[src/rtl/des_pkg.sv]
// Shared DES key-schedule types, permutation tables and the rotation helpers.
package des_pkg;

    typedef logic [55:0] cd_t;
    typedef logic [47:0] subkey_t;
    typedef logic [3:0]  round_t;
    typedef logic [1:0]  shamt_t;

    typedef enum logic {
        IDLE = 1'b0,
        RUN  = 1'b1
    } ks_state_t;

    // Entry i is the 1-based key bit (bit 1 = MSB) that lands in C||D bit i+1.
    localparam int PC1_TBL [56] = '{
        57, 49, 41, 33, 25, 17,  9,  1, 58, 50, 42, 34, 26, 18,
        10,  2, 59, 51, 43, 35, 27, 19, 11,  3, 60, 52, 44, 36,
        63, 55, 47, 39, 31, 23, 15,  7, 62, 54, 46, 38, 30, 22,
        14,  6, 61, 53, 45, 37, 29, 21, 13,  5, 28, 20, 12,  4
    };

    // Left-shift count for rounds 1..16 (entry 0 is round 1); the total is 28.
    localparam shamt_t SH_TBL [16] = '{
        2'd1, 2'd1, 2'd2, 2'd2, 2'd2, 2'd2, 2'd2, 2'd2,
        2'd1, 2'd2, 2'd2, 2'd2, 2'd2, 2'd2, 2'd2, 2'd1
    };

    // Parity bits (8, 16, ..., 64) never appear in the table, so they drop out here.
    function automatic cd_t pc1(input logic [63:0] key);
        cd_t r;
        r = '0;
        for (int i = 0; i < 56; i++) begin
            r[6'(55 - i)] = key[6'(64 - PC1_TBL[i])];
        end
        return r;
    endfunction

    function automatic logic [27:0] rotl28(input logic [27:0] h, input shamt_t n);
        return (n == 2'd2) ? {h[25:0], h[27:26]} : {h[26:0], h[27]};
    endfunction

    function automatic logic [27:0] rotr28(input logic [27:0] h, input shamt_t n);
        return (n == 2'd2) ? {h[1:0], h[27:2]} : {h[0], h[27:1]};
    endfunction

    // C and D rotate independently; they never exchange bits.
    function automatic cd_t rotl_cd(input cd_t cd, input shamt_t n);
        return {rotl28(cd[55:28], n), rotl28(cd[27:0], n)};
    endfunction

    function automatic cd_t rotr_cd(input cd_t cd, input shamt_t n);
        return {rotr28(cd[55:28], n), rotr28(cd[27:0], n)};
    endfunction

    // Shift applied when leaving step cnt: encrypt moves to round cnt+2,
    // decrypt undoes the shift that produced round 16-cnt.
    function automatic shamt_t next_shift(input logic mode, input round_t cnt);
        return mode ? SH_TBL[4'd15 - cnt] : SH_TBL[cnt + 4'd1];
    endfunction

endpackage

[src/rtl/pc2.sv]
// DES permuted choice 2: selects 48 of the 56 C||D bits to form a round subkey.
module pc2 import des_pkg::*; (
    input  cd_t     key_in,
    output subkey_t key_out
);

    // Entry i is the 1-based C||D bit (bit 1 = MSB) that lands in subkey bit i+1.
    localparam int PC2_TBL [48] = '{
        14, 17, 11, 24,  1,  5,  3, 28, 15,  6, 21, 10,
        23, 19, 12,  4, 26,  8, 16,  7, 27, 20, 13,  2,
        41, 52, 31, 37, 47, 55, 30, 40, 51, 45, 33, 48,
        44, 49, 39, 56, 34, 53, 46, 42, 50, 36, 29, 32
    };

    // Pure bit selection, no logic gates.
    always_comb begin
        key_out = '0;
        for (int i = 0; i < 48; i++) begin
            key_out[6'(47 - i)] = key_in[6'(56 - PC2_TBL[i])];
        end
    end

endmodule

[src/rtl/key_schedule_seq.sv]
// Sequential DES key schedule: loads a key, then hands out one round subkey
// per valid/ready transfer, K1..K16 for encrypt or K16..K1 for decrypt.
//
//  state | meaning
//  IDLE  | no schedule in progress, ready=1, waiting for start
//  RUN   | presenting the subkey for step cnt (0..15), advancing on each transfer
module key_schedule_seq import des_pkg::*; #(
    parameter bit ALLOW_RESTART = 1'b0
) (
    input  logic        clk,
    input  logic        rst,
    input  logic        start,
    input  logic        decrypt,
    input  logic [63:0] key_in,
    output logic        ready,
    output logic        subkey_valid,
    input  logic        subkey_ready,
    output subkey_t     subkey,
    output round_t      round_idx,
    output logic        last,
    output cd_t         cd_out
);

    ks_state_t state, state_nxt;
    cd_t       cd_reg, cd_nxt;
    round_t    cnt, cnt_nxt;
    logic      mode, mode_nxt;
    logic      accept;
    logic      transfer;
    cd_t       cd_loaded;

    // State and schedule registers, synchronous reset.
    always_ff @(posedge clk) begin
        if (rst) begin
            state  <= IDLE;
            cd_reg <= '0;
            cnt    <= '0;
            mode   <= 1'b0;
        end else begin
            state  <= state_nxt;
            cd_reg <= cd_nxt;
            cnt    <= cnt_nxt;
            mode   <= mode_nxt;
        end
    end

    // Next-state and outputs; a restart takes priority over a pending transfer.
    always_comb begin
        state_nxt    = state;
        cd_nxt       = cd_reg;
        cnt_nxt      = cnt;
        mode_nxt     = mode;
        ready        = (state == IDLE);
        subkey_valid = (state == RUN);
        transfer     = subkey_valid && subkey_ready;
        last         = subkey_valid && (cnt == 4'd15);
        round_idx    = mode ? (4'd15 - cnt) : cnt;
        cd_out       = cd_reg;
        accept       = start && ((state == IDLE) || ALLOW_RESTART);
        // C16D16 equals C0D0, so decrypt starts directly from the PC-1 result.
        cd_loaded    = decrypt ? pc1(key_in) : rotl_cd(pc1(key_in), SH_TBL[0]);

        if (accept) begin
            state_nxt = RUN;
            cd_nxt    = cd_loaded;
            cnt_nxt   = '0;
            mode_nxt  = decrypt;
        end else if (transfer) begin
            if (cnt == 4'd15) begin
                state_nxt = IDLE;
            end else begin
                cnt_nxt = cnt + 4'd1;
                cd_nxt  = mode ? rotr_cd(cd_reg, next_shift(mode, cnt))
                               : rotl_cd(cd_reg, next_shift(mode, cnt));
            end
        end
    end

    pc2 u_pc2 (
        .key_in  (cd_reg),
        .key_out (subkey)
    );

endmodule

[config.mk]
export PLATFORM = asap7
export DESIGN_NAME = key_schedule_seq
export DESIGN_NICKNAME = d
export VERILOG_FILES = /design/src/rtl/des_pkg.sv /design/src/rtl/pc2.sv /design/src/rtl/key_schedule_seq.sv
export SDC_FILE = /design/constraint.sdc
export NUM_CORES = 1
export LEC_CHECK = 0
export BUFFER_PORTS_ARGS = -buffer_cell BUFx2_ASAP7_75t_R
export CAP_MARGIN = 20
export CORE_MARGIN = 1.5
export CORE_UTILIZATION = 55
export CORNER = BC
export CTS_BUF_LIST = BUFx8_ASAP7_75t_R
export DETAILED_ROUTE_END_ITERATION = 6
export PLACE_DENSITY = 0.93
export SETUP_SLACK_MARGIN = 10.0
export SYNTH_ARGS = -nofsm -noshare
export SYNTH_HDL_FRONTEND = slang
export SYNTH_SLANG_ARGS = --single-unit
[constraint.sdc]
# times in ps, capacitances in fF
create_clock -name clk -period 400 [get_ports clk]
set_input_delay 20 -clock clk [delete_from_list [all_inputs] [get_ports clk]]
set_output_delay 20 -clock clk [all_outputs]
set_load 0.5 [all_outputs]
Word level (Yosys, flattened, before mapping)

Memories as Yosys holds them, arrays and structs flattened.
Index checks and enable logic that the tools add are counted.

$add $sub $neg: 2
Order comparisons: 2
Equality and inequality tests: 3
Multiplexer cells: 18
Bitwise gates (word level): 4
Reduce and logical (&&, ||, !) cells: 9

Operators by type and width:

| cell                                                     | number |
|---|---|
| 2-to-1 mux 56 bit                                        | 4 |
| 2-to-1 mux 28 bit                                        | 4 |
| 2-to-1 mux 33 bit                                        | 1 |
| greater-or-equal comparator 5 bit, second input constant | 2 |
| 2-to-1 mux 2 bit                                         | 5 |
| inverter 4 -> 5 bit                                      | 2 |
| AND reduction 2 bit                                      | 3 |
| adder 4 x 1 -> 4 bit, second input constant              | 1 |
| equality test 4 bit, second input constant               | 1 |
| 2-to-1 mux 4 bit                                         | 1 |
| nonzero test 2 bit                                       | 2 |
| subtractor 4 bit, first input constant                   | 1 |
| logical AND 1 bit                                        | 3 |
| 2-to-1 mux 1 bit                                         | 3 |
| equality test 2 bit, second input constant               | 1 |
| != test 2 bit, second input constant                     | 1 |
| inverter 1 bit                                           | 2 |
| OR reduction 2 bit                                       | 1 |

Flip-flop bits (word level): 62
ROM bits: 64
Bits of input ports: 69
Output and inout port bits: 111
Word-level logic and storage cells: 44
Memories: 2

Memory list:

| name             | words | width | read ports | clocked after Yosys merged registers in | wr ports | RTL line      | RTL |
|---|---|---|---|---|---|---|---|
| (name not given) | 16    | 2     | 1          | 0                                       | 0        | des_pkg.sv:58 | `return mode ? SH_TBL[4'd15 - cnt] : SH_TBL[cnt + 4'd1];` |
| (name not given) | 16    | 2     | 1          | 0                                       | 0        | des_pkg.sv:58 |  |

Logic depth before layout (Yosys ltp)

Gate-level depths: netlist of run 1.

Word-level depth: 12
Mapped depth: 10
Mapped depth without buffers: 5

Cells and area by module

From an unflattened synthesis of run 1, not the netlist that was laid out.

Cells, all modules: 680
Area, all modules: 76.414 sq um

By module, submodules not included:

| module           | instances | cells each | area an instance (sq um) | seq. area each (sq um) |
|---|---|---|---|---|
| key_schedule_seq | 1         | 631        | 72.871                   | 18.079 |
| pc2              | 1         | 49         | 3.543                    | 0.000 |

Least setup slack after synthesis of run 1

OpenSTA, ideal clock, no wires.

Path kind: reg2reg
Start: reg cnt[0]
End: reg cd_reg[11], in the netlist cd_out[11]
Setup time: 15.1 ps
Data arrival time: 203.9 ps
Data required time: 384.9 ps
Setup slack: 180.9 ps
Stages on the path, launching flop included: 8
Buffers on the path: 3
Period minus slack after synthesis: 219.1 ps
Cell sequence: DFFHQNx1 > BUFx3 > OR4x1 > NAND3x1 > AND2x2 > BUFx3 > BUFx6f > OA31x2

Cells in the longest elaborated chain, start to end: 12
Elaborated cells between the ends (all ways): 21
Classes of those cells: 2 x add/sub; 3 x eq/ne; 11 x mux; 2 x bitwise; 1 x reduce/logical; 2 x memory

Ends and longest elaborated chain:

| what                                                     | RTL line                     | RTL |
|---|---|---|
| start, declared                                          | key_schedule_seq.sv:26       | `round_t cnt, cnt_nxt;` |
| start signal, assigned                                   | key_schedule_seq.sv:42       | `cnt <= cnt_nxt;` |
| adder 4 x 1 -> 4 bit or subtractor 4 bit (tied branches) | des_pkg.sv:58                |  |
| inverter 4 -> 5 bit (not written as such)                | des_pkg.sv:58                |  |
| memory read (16 x 2 bit)                                 | n/a                          |  |
| 2-to-1 mux 2 bit (not written as such) (2 in a row)      | des_pkg.sv:58                |  |
| 2-to-1 mux 2 bit                                         | des_pkg.sv:58                |  |
| equality test 2 bit                                      | des_pkg.sv:43                | `return (n == 2'd2) ? {h[1:0], h[27:2]} : {h[0], h[27:1]};` |
| 2-to-1 mux 28 bit (on tied branches)                     | des_pkg.sv:39, des_pkg.sv:43 |  |
| 2-to-1 mux 56 bit                                        | key_schedule_seq.sv:73       | `cd_nxt = mode ? rotr_cd(cd_reg, next_shift(mode, cnt))` |
| 2-to-1 mux 56 bit                                        | key_schedule_seq.sv:69       | `if (cnt == 4'd15) begin` |
| 2-to-1 mux 56 bit                                        | key_schedule_seq.sv:68       | `end else if (transfer) begin` |
| 2-to-1 mux 56 bit                                        | key_schedule_seq.sv:63       | `if (accept) begin` |
| end signal, assigned                                     | key_schedule_seq.sv:41       | `cd_reg <= cd_nxt;` |
| end, declared                                            | key_schedule_seq.sv:25       | `cd_t cd_reg, cd_nxt;` |

Parallel ways exist; a longest one is shown, timed or not. The select of a mux whose other input is x is not followed.
A chain may end at the register's enable or synchronous reset.

Worst setup path after layout of run 1

Start: reg cnt[1]
End: reg cd_reg[23], in the netlist cd_out[23]

Same word-level chain as after synthesis.

==> results of run 1 <==
==> worst max-delay path, stage by stage (launching register included) <==
cell and delay, ps:
DFFHQNx1 78, AND4x1 59, OR2x2 70, BUFx3 33
OR3x1 15, AND4x1 22, AO32x1 18
==> flip-flops by register name, indices dropped and copies added (netlist names) <==
register / flops
cnt: 4
mode: 1
subkey_valid: 1
cd_out: 56
==> power by group through the flow <==
| stage | Combinational (uW) | Clock, uW | Sequential, uW |
|---|---|---|---|
| after floorplan | 183 | 0 | 271 |
| after global placement | 204 | 0 | 276 |
| after detailed placement | 206 | 0 | 277 |
| after CTS | 207 | 232 | 270 |
| after global routing | 218 | 240 | 271 |
| final | 210 | 233 | 270 |
==> metal layers <==
layer  track usage [%]  vias to the layer above
M1                   -                     2449
M2               23.77                     3504
M3               23.26                      823
M4               2.793                      136
M5               3.854                        0
M6                   0                        0
M7                   0                        -
==> final cells by class <==
class | instances | area (sq um)
Fill cell | 647 | 54.16
Inverter | 64 | 2.799
Tap cell | 86 | 2.508
Multi-Input combinational cell | 433 | 46.10
Clock inverter | 4 | 0.2479
Sequential cell | 62 | 18.08
Clock buffer | 12 | 2.100
Timing Repair Buffer | 120 | 9.083
Tie cell | 22 | 0.9623
==> worst max-delay path by stage <==
stage	startpoint	to	depth (start not counted)
final	cnt[1]	cd_out[23]	6
after global routing	cnt[1]	cd_out[23]	6
after CTS	cnt[1]	cd_out[23]	6
after detailed placement	cnt[1]	cd_out[23]	6
after global placement	cnt[1]	cd_out[23]	6
after floorplan	cnt[0]	cd_out[11]	7
==> cells in the mapped netlist (3+ instances only) <==
cell type	instances
OA211x2	44
BUFx6f	7
BUFx2	88
OAI22x1	7
AOI221x1	8
OR4x1	3
BUFx3	12
OR2x2	11
AND4x1	6
AOI211x1	9
AND2x2	23
OA21x2	42
AO22x1	13
AO221x1	16
AO32x1	30
XOR2x2	4
DFFHQNx1	62
NOR2x1	10
OR3x1	63
INVx1	64
AOI21x1	12
AND3x1	13
OAI21x1	11
AO21x1	70
NAND2x1	30
==> kinds of logic after synthesis <==
kind of cell | Yosys count
compound gates | 267
xor+xnor | 4
buf+inv | 175
flops | 62
other cells | 1
simple gates | 162
==> stage by stage <==
stage | utilization [%] | area, sq um | power (uW) | setup slack (ps) | std cells
floorplan | - | 77.19 | 453.9 | 180.9 | 692
global placement | 58.46 | 79.53 | 479.6 | 95.98 | 787
detailed placement | 58.46 | 79.53 | 483.0 | 92.85 | 787
CTS | 60.19 | 81.88 | 708.9 | 97.79 | 803
global route | 60.19 | 81.88 | 728.1 | 86.34 | 803
finish | 60.19 | 81.88 | 713.3 | 90.03 | 803
==> results.toml, run 1 <==
[grt]
track_usage_pct = 11.08
grt_pass1_vias = 6147
overflow = 0
grt_max_degree = 44
grt_pass1_wl_microns = 3110

[clock_network]
ctsResizeCount = 0
clk_pin_slew_ps = 11
cts_max_level = 3
cts.root.buffer_cell = "BUFx8"
numCtsBuffers = 9
hold_buffers = 0
clockBufferDepth = 2
cts_sinks = 62
insertion_delay_ps = 41
cts_tree = "done"
postCtsSetupBuffers = 0

[critical_path]
worstPathArrival_ps = 343
start_kind = "flip-flop"
crit_fanout = 37
crit_type = "flip-flop to flip-flop"
r2r_slack_ps = 90
r2r_end = "cd_out[23]"
ff2ff_path_depth = 6
rr_startpoint = "cnt[1]"
critPathCaptureType = "flip-flop"
required_ps = 433

[routing]
routed.top_layer = "M5"
wl_m4_microns = 316
drt.antenna.violating_nets = 0
avgViaCountPerCell = 8.608
routedWlPerCell_microns = 2.554
drtIter0Drc = 255
drc_errors = 0
vias = 6912
dr.pass1.iters = 4
routed_wl_microns = 2051
wl_m3_microns = 1020
m2_length_microns = 608

[power]
seq_power_share_pct = 37.9
p_leak_uw = 0.05173
vdd_ir_drop_max_v = 0.002864
pwr-share-clk_pct = 32.7
combPwrFrac_pct = 29.5
p_sw_uw = 217.9
p_int_uw = 495.3
power.density_mw_per_mm2 = 8711
swShare_pct = 30.55

[hold_path]
whs_endpoint = "cd_out[44]"
hold_path.startpoint = "rst"
min_path_cells = 2
hold_path_class = "input pin to flip-flop"

[floorplanning]
initial_utilization_pct = 56.06
die_area_sq_um = 218.3
chipWidth_microns = 14.78
coreArea_sq_um = 136.0
fp-row-count = 43
die_y_microns = 14.78
ios = 180

[synth]
syn_avg_cell_area_sq_um = 0.1137
ys.flop_type = "DFFHQNx1"
async_reset_ff_share_pct = 0
yosys_warnings = 1
synthAdderAreaFrac_pct = 0
synthSimpleGateAreaFrac_pct = 19.02
synth_comb_area_leader = "compound AO/OA/AOI/OAI gates"
yosys.area.top_type_share_pct = 23.70
ys_seq_elements = 62
syn_inst = 671
synth_compound_area_share_pct = 40.58
yosys.area_share.xor_xnor_pct = 0.8411
ys_seq_area_share_pct = 23.70
syn_area_sq_um = 76.27
ys_types = 33
synth_top_cell_by_area = "DFFHQNx1"
synth.area.top_cells = "DFFHQNx1 24%, BUFx2 8.4%, AO21x1 8.0%"

[timing]
finClkSkew_ps = 2.712
min_period_ps = 310.0
rsz0062_at_grt = "no"
setup_violations = 0
max_freq_mhz = 3226
setup_tns_ps = 0
holdWs_ps = 4.739
relSlewSlack_pct = 61.90
hold_violations = 0
worstMarginPinSlew_ps = 121.9
maxSlewViolCount = 0
period_share_pct = 77.49

[final_layout]
final_cell_mix = "109 x BUFx2, 70 x AO21x1, 65 x INVx1"
area_growth_pct = 7.360
layout_commonest_cell = "BUFx2"
final_layout_size_suffix_gt1_share_pct = 36.96
insertedDiodeCount = 0
layout.nets = 781

[place]
post-dp-hpwl_microns = 1474
io_buffers = 109
place_congestion = 0.5996

[flow_run]
maxCapViolations = 0

[status]
status = "complete, no violations"
(Power assumes the default switching activity.)
==> inputs of run 2 (changes only) <==
- clock period: 400 -> 320 ps (I/O delays scaled with it)
==> run 2 against run 1 <==
Non-clock buffer count grew 1. Sequential power grew 25%. Critical path type unchanged. Critical path depth is the same. Die area is the same.
==> results.toml, run 2 (same netlist as run 1, synthesis figures left out) <==
[routing]
drc_errors = 0
routed_wl_microns = 2050
dr.pass1.iters = 4
avgViaCountPerCell = 8.708
drtIter0Drc = 253
routedWlPerCell_microns = 2.550
drt.antenna.violating_nets = 0
vias = 7001

[critical_path]
worstPathArrival_ps = 325
critPathCaptureType = "flip-flop"
ff2ff_path_depth = 6
required_ps = 357
rr_startpoint = "cnt[3]"
crit_type = "flip-flop to flip-flop"
start_kind = "flip-flop"
r2r_end = "cd_out[0]"
crit_fanout = 52
r2r_slack_ps = 32

[clock_network]
cts_sinks = 62
clockBufferDepth = 2
cts_max_level = 3
hold_buffers = 0
clk_pin_slew_ps = 11
numCtsBuffers = 9
insertion_delay_ps = 40
cts_tree = "done"
cts.root.buffer_cell = "BUFx8"
ctsResizeCount = 0
postCtsSetupBuffers = 0

[floorplanning]
fp-row-count = 43
die_y_microns = 14.78
coreArea_sq_um = 136.0
initial_utilization_pct = 56.06
ios = 180
chipWidth_microns = 14.78
die_area_sq_um = 218.3

[timing]
finClkSkew_ps = 2.040
relSlewSlack_pct = 54.23
rsz0062_at_grt = "no"
maxSlewViolCount = 0
min_period_ps = 287.9
setup_violations = 0
worstMarginPinSlew_ps = 146.5
period_share_pct = 89.96
hold_violations = 0
max_freq_mhz = 3474
setup_tns_ps = 0

[hold_path]
hold_path.startpoint = "rst"
min_path_cells = 2
hold_path_class = "input pin to flip-flop"
whs_endpoint = "cd_out[44]"

[power]
p_leak_uw = 0.05178
vdd_ir_drop_max_v = 0.004371
power.density_mw_per_mm2 = 10760

[final_layout]
largest_register_ffs = 56
insertedDiodeCount = 0
final_layout_size_suffix_gt1_share_pct = 37.05
multi_input_area_sq_um = 46.10
area_growth_pct = 7.303
finish.cell_count_without_fillers = 804
fill_cells = 641
final_cell_mix = "109 x BUFx2, 70 x AO21x1, 65 x INVx1"
final-seq-area_sq_um = 18.08
layout.nets = 782
fin_util_pct = 60.15
layout_commonest_cell = "BUFx2"

[grt]
track_usage_pct = 11.05
grt_max_degree = 72
grt_pass1_wl_microns = 3097
overflow = 0
grt_pass1_vias = 6129

[place]
io_buffers = 109
place_congestion = 0.6021
placedCellCount = 788
post-dp-hpwl_microns = 1439

[status]
status = "complete, no violations"

[flow_run]
maxCapViolations = 0
## run 2: layout make-up
cell class	instances	share of cell area, %
multi-input combinational	433	56.33
sequential	62	22.09
timing repair buffer	121	11.21
inverter	64	3.421
tap	86	3.064
clock buffer	11	2.352
tie	22	1.176
clock inverter	5	0.3563
## run 2: report_power, final
part | switching, uW | internal, uW
logic | 134 | 132
clock network | 118 | 160
registers | 22.1 | 315
total | 274 | 606
## run 2: metrics by stage
step | cell area, sq um | power (uW) | hold WS [ps] | setup WS (ps)
2_1_floorplan | 77.19 | 567.3 | 19.60 | 100.9
3_3_place_gp | 79.62 | 599.6 | 39.38 | 49.91
3_5_place_dp | 79.62 | 604.4 | 40.31 | 45.76
4_1_cts | 81.84 | 873.4 | 0.07161 | 49.89
5_1_grt | 81.84 | 897.3 | 0.6625 | 40.53
6_report | 81.84 | 880.7 | 1.575 | 32.11
## run 2: routing by layer
layer  GRT usage, %  vias to the layer above  routed length, microns
M6                0                        0                       0
M3            22.68                      869                     999
M1                -                     2451                       -
M5            4.083                        0                     103
M2            23.88                     3559                     615
M7                0                        -                       0
M4            2.995                      122                     331
## run 2: worst max-delay path: stages (launching register included)
cell      delay (ps)
DFFHQNx1          65
AND4x1            36
BUFx3             36
OR3x1             36
OA211x2           29
OR3x1             20
OA211x2           26
## run 2: how the worst max path moves through the flow
stage / from / end / depth (start not counted)
after global routing: cnt[3] / cd_out[20] / 6
after global placement: cnt[3] / cd_out[7] / 6
final: cnt[3] / cd_out[0] / 6
after detailed placement: cnt[3] / cd_out[7] / 6
after floorplan: cnt[0] / cd_out[11] / 7
after CTS: cnt[3] / cd_out[7] / 6
==> inputs of run 3 (changes only) <==
- CORE_ASPECT_RATIO: not set -> 2
==> run 3 against run 2 <==
Final cell count grew 5.3%. Via count fell by 0.69%. Sequential share of layout area down 0.39 points. Clock power about the same. Global-route usage rose by 0.62 points. Cell area rose by 1.8%. Critical path depth unchanged. Non-clock buffer count up 7. Sequential power about the same. Sequential cell count is the same. Largest cell class unchanged.
==> results.toml, run 3 (same netlist as run 1, synthesis figures left out) <==
[routing]
avgViaCountPerCell = 8.209
routed_wl_microns = 2195
m2_length_microns = 561
wl_m3_microns = 1185
wl_m4_microns = 272
routed.top_layer = "M7"
drc_errors = 0
vias = 6953
dr.pass1.iters = 6
routedWlPerCell_microns = 2.591
drtIter0Drc = 196
drt.antenna.violating_nets = 0

[timing]
setup_violations = 0
max_freq_mhz = 3728
fin_ws_ps = 51.73
period_share_pct = 83.83
rsz0062_at_grt = "no"
maxSlewViolCount = 0
min_period_ps = 268.3
hold_violations = 0
setup_tns_ps = 0
finClkSkew_ps = 2.829
worstMarginPinSlew_ps = 112.0
relSlewSlack_pct = 65.01

[power]
power_uw = 879.6
combPwrFrac_pct = 30.5
p_leak_uw = 0.05219
power.density_mw_per_mm2 = 10560
vdd_ir_drop_max_v = 0.003406
swShare_pct = 32.23
seq_power_share_pct = 38.1
p_int_uw = 596.0
p_sw_uw = 283.5
pwr-share-clk_pct = 31.4

[place]
post_dp_cell_area_sq_um = 81.11
io_buffers = 109
dp_slack_ps = 53.17
place_congestion = 0.6151
post-dp-hpwl_microns = 1633

[floorplanning]
coreArea_sq_um = 136.1
chipWidth_microns = 11.33
ios = 180
die_area_sq_um = 222.6
fp-row-count = 61
initial_utilization_pct = 56.05
die_y_microns = 19.65

[final_layout]
fin_util_pct = 61.21
largest_register_ffs = 56
area_growth_pct = 9.214
layout_commonest_cell = "BUFx2"
insertedDiodeCount = 0
final_layout_size_suffix_gt1_share_pct = 37.79
final_area_sq_um = 83.30
layout.nets = 789
final_cell_mix = "109 x BUFx2, 70 x AO21x1, 64 x INVx1"

[critical_path]
critPathCaptureType = "flip-flop"
worstPathArrival_ps = 300
r2r_end = "cd_out[23]"
crit_type = "flip-flop to flip-flop"
rr_startpoint = "cnt[2]"
start_kind = "flip-flop"
worstSetupStartpoint = "cnt[2]"
crit_fanout = 26
r2r_slack_ps = 52
required_ps = 352
critPathCapture = "cd_out[23]"
ff2ff_path_depth = 6

[grt]
overflow = 0
track_usage_pct = 11.66
grt_pass1_wl_microns = 3303
grt_pass1_vias = 6427
grt_max_degree = 46

[clock_network]
cts.root.buffer_cell = "BUFx8"
cts_sinks = 62
hold_buffers = 0
cts_max_level = 3
cts_tree = "done"
clockBufferDepth = 2
clk_pin_slew_ps = 12
numCtsBuffers = 9
postCtsSetupBuffers = 0
insertion_delay_ps = 42
ctsResizeCount = 0

[flow_run]
maxCapViolations = 0

[hold_path]
hold_path_class = "input pin to flip-flop"

[status]
status = "complete, no violations"
-- run 3: cell types whose count changed in the layout (fill, tap and decap cells not counted), sizes merged --
cell | previous run | this run
BUF | 132 | 138
INV | 69 | 70
-- run 3: critical path, stage by stage (launching register included) --
cell and delay (ps):
DFFHQNx1 68, AND4x1 42, OR2x2 49, BUFx3 34, OR3x1 18, AND4x1 21
AO32x1 18
-- run 3: metrics by stage --
| stage | hold WS, ps | cells |
|---|---|---|
| after detailed placement | 40.84 | 831 |
| after global placement | 39.43 | 831 |
| after CTS | 0.6744 | 847 |
| final | 0.6730 | 847 |
| after global routing | 0.6716 | 847 |
| after floorplan | 19.60 | 692 |
-- run 3: layer usage --
layer / vias to the layer above / track usage [%]
M4: 172 / 3.267
M5: 2 / 5.992
M1: 2465 / -
M6: 2 / 0.05787
M3: 734 / 26.23
M7: - / 0.07576
M2: 3578 / 20.65
-- run 3: how the worst min path moves through the flow --
stage | from | endpoint | cells past startpoint
2_1_floorplan | rst | mode | 2
3_3_place_gp | cd_out[1] | cd_out[1] | 1
3_5_place_dp | cd_out[1] | cd_out[1] | 1
4_1_cts | rst | cd_out[44] | 2
5_1_grt | rst | cd_out[44] | 2
6_report | rst | cd_out[44] | 2
-- run 3: area by class of cell --
type	instances	area [sq um]
fillers	739	52.78
tie cells	22	0.9623
flip-flops and latches	62	18.08
clock inverters	6	0.4374
multi-input cells	433	46.10
clock buffers	10	1.750
well taps	122	3.558
repair buffers	128	9.608
inverters	64	2.799
-- run 3: power groups by stage --
stage	Clock (uW)	Combinational, uW	Sequential (uW)
after floorplan	0	228	339
after global placement	0	259	343
after detailed placement	0	264	343
after CTS	274	265	335
after global routing	283	277	336
final	276	268	335
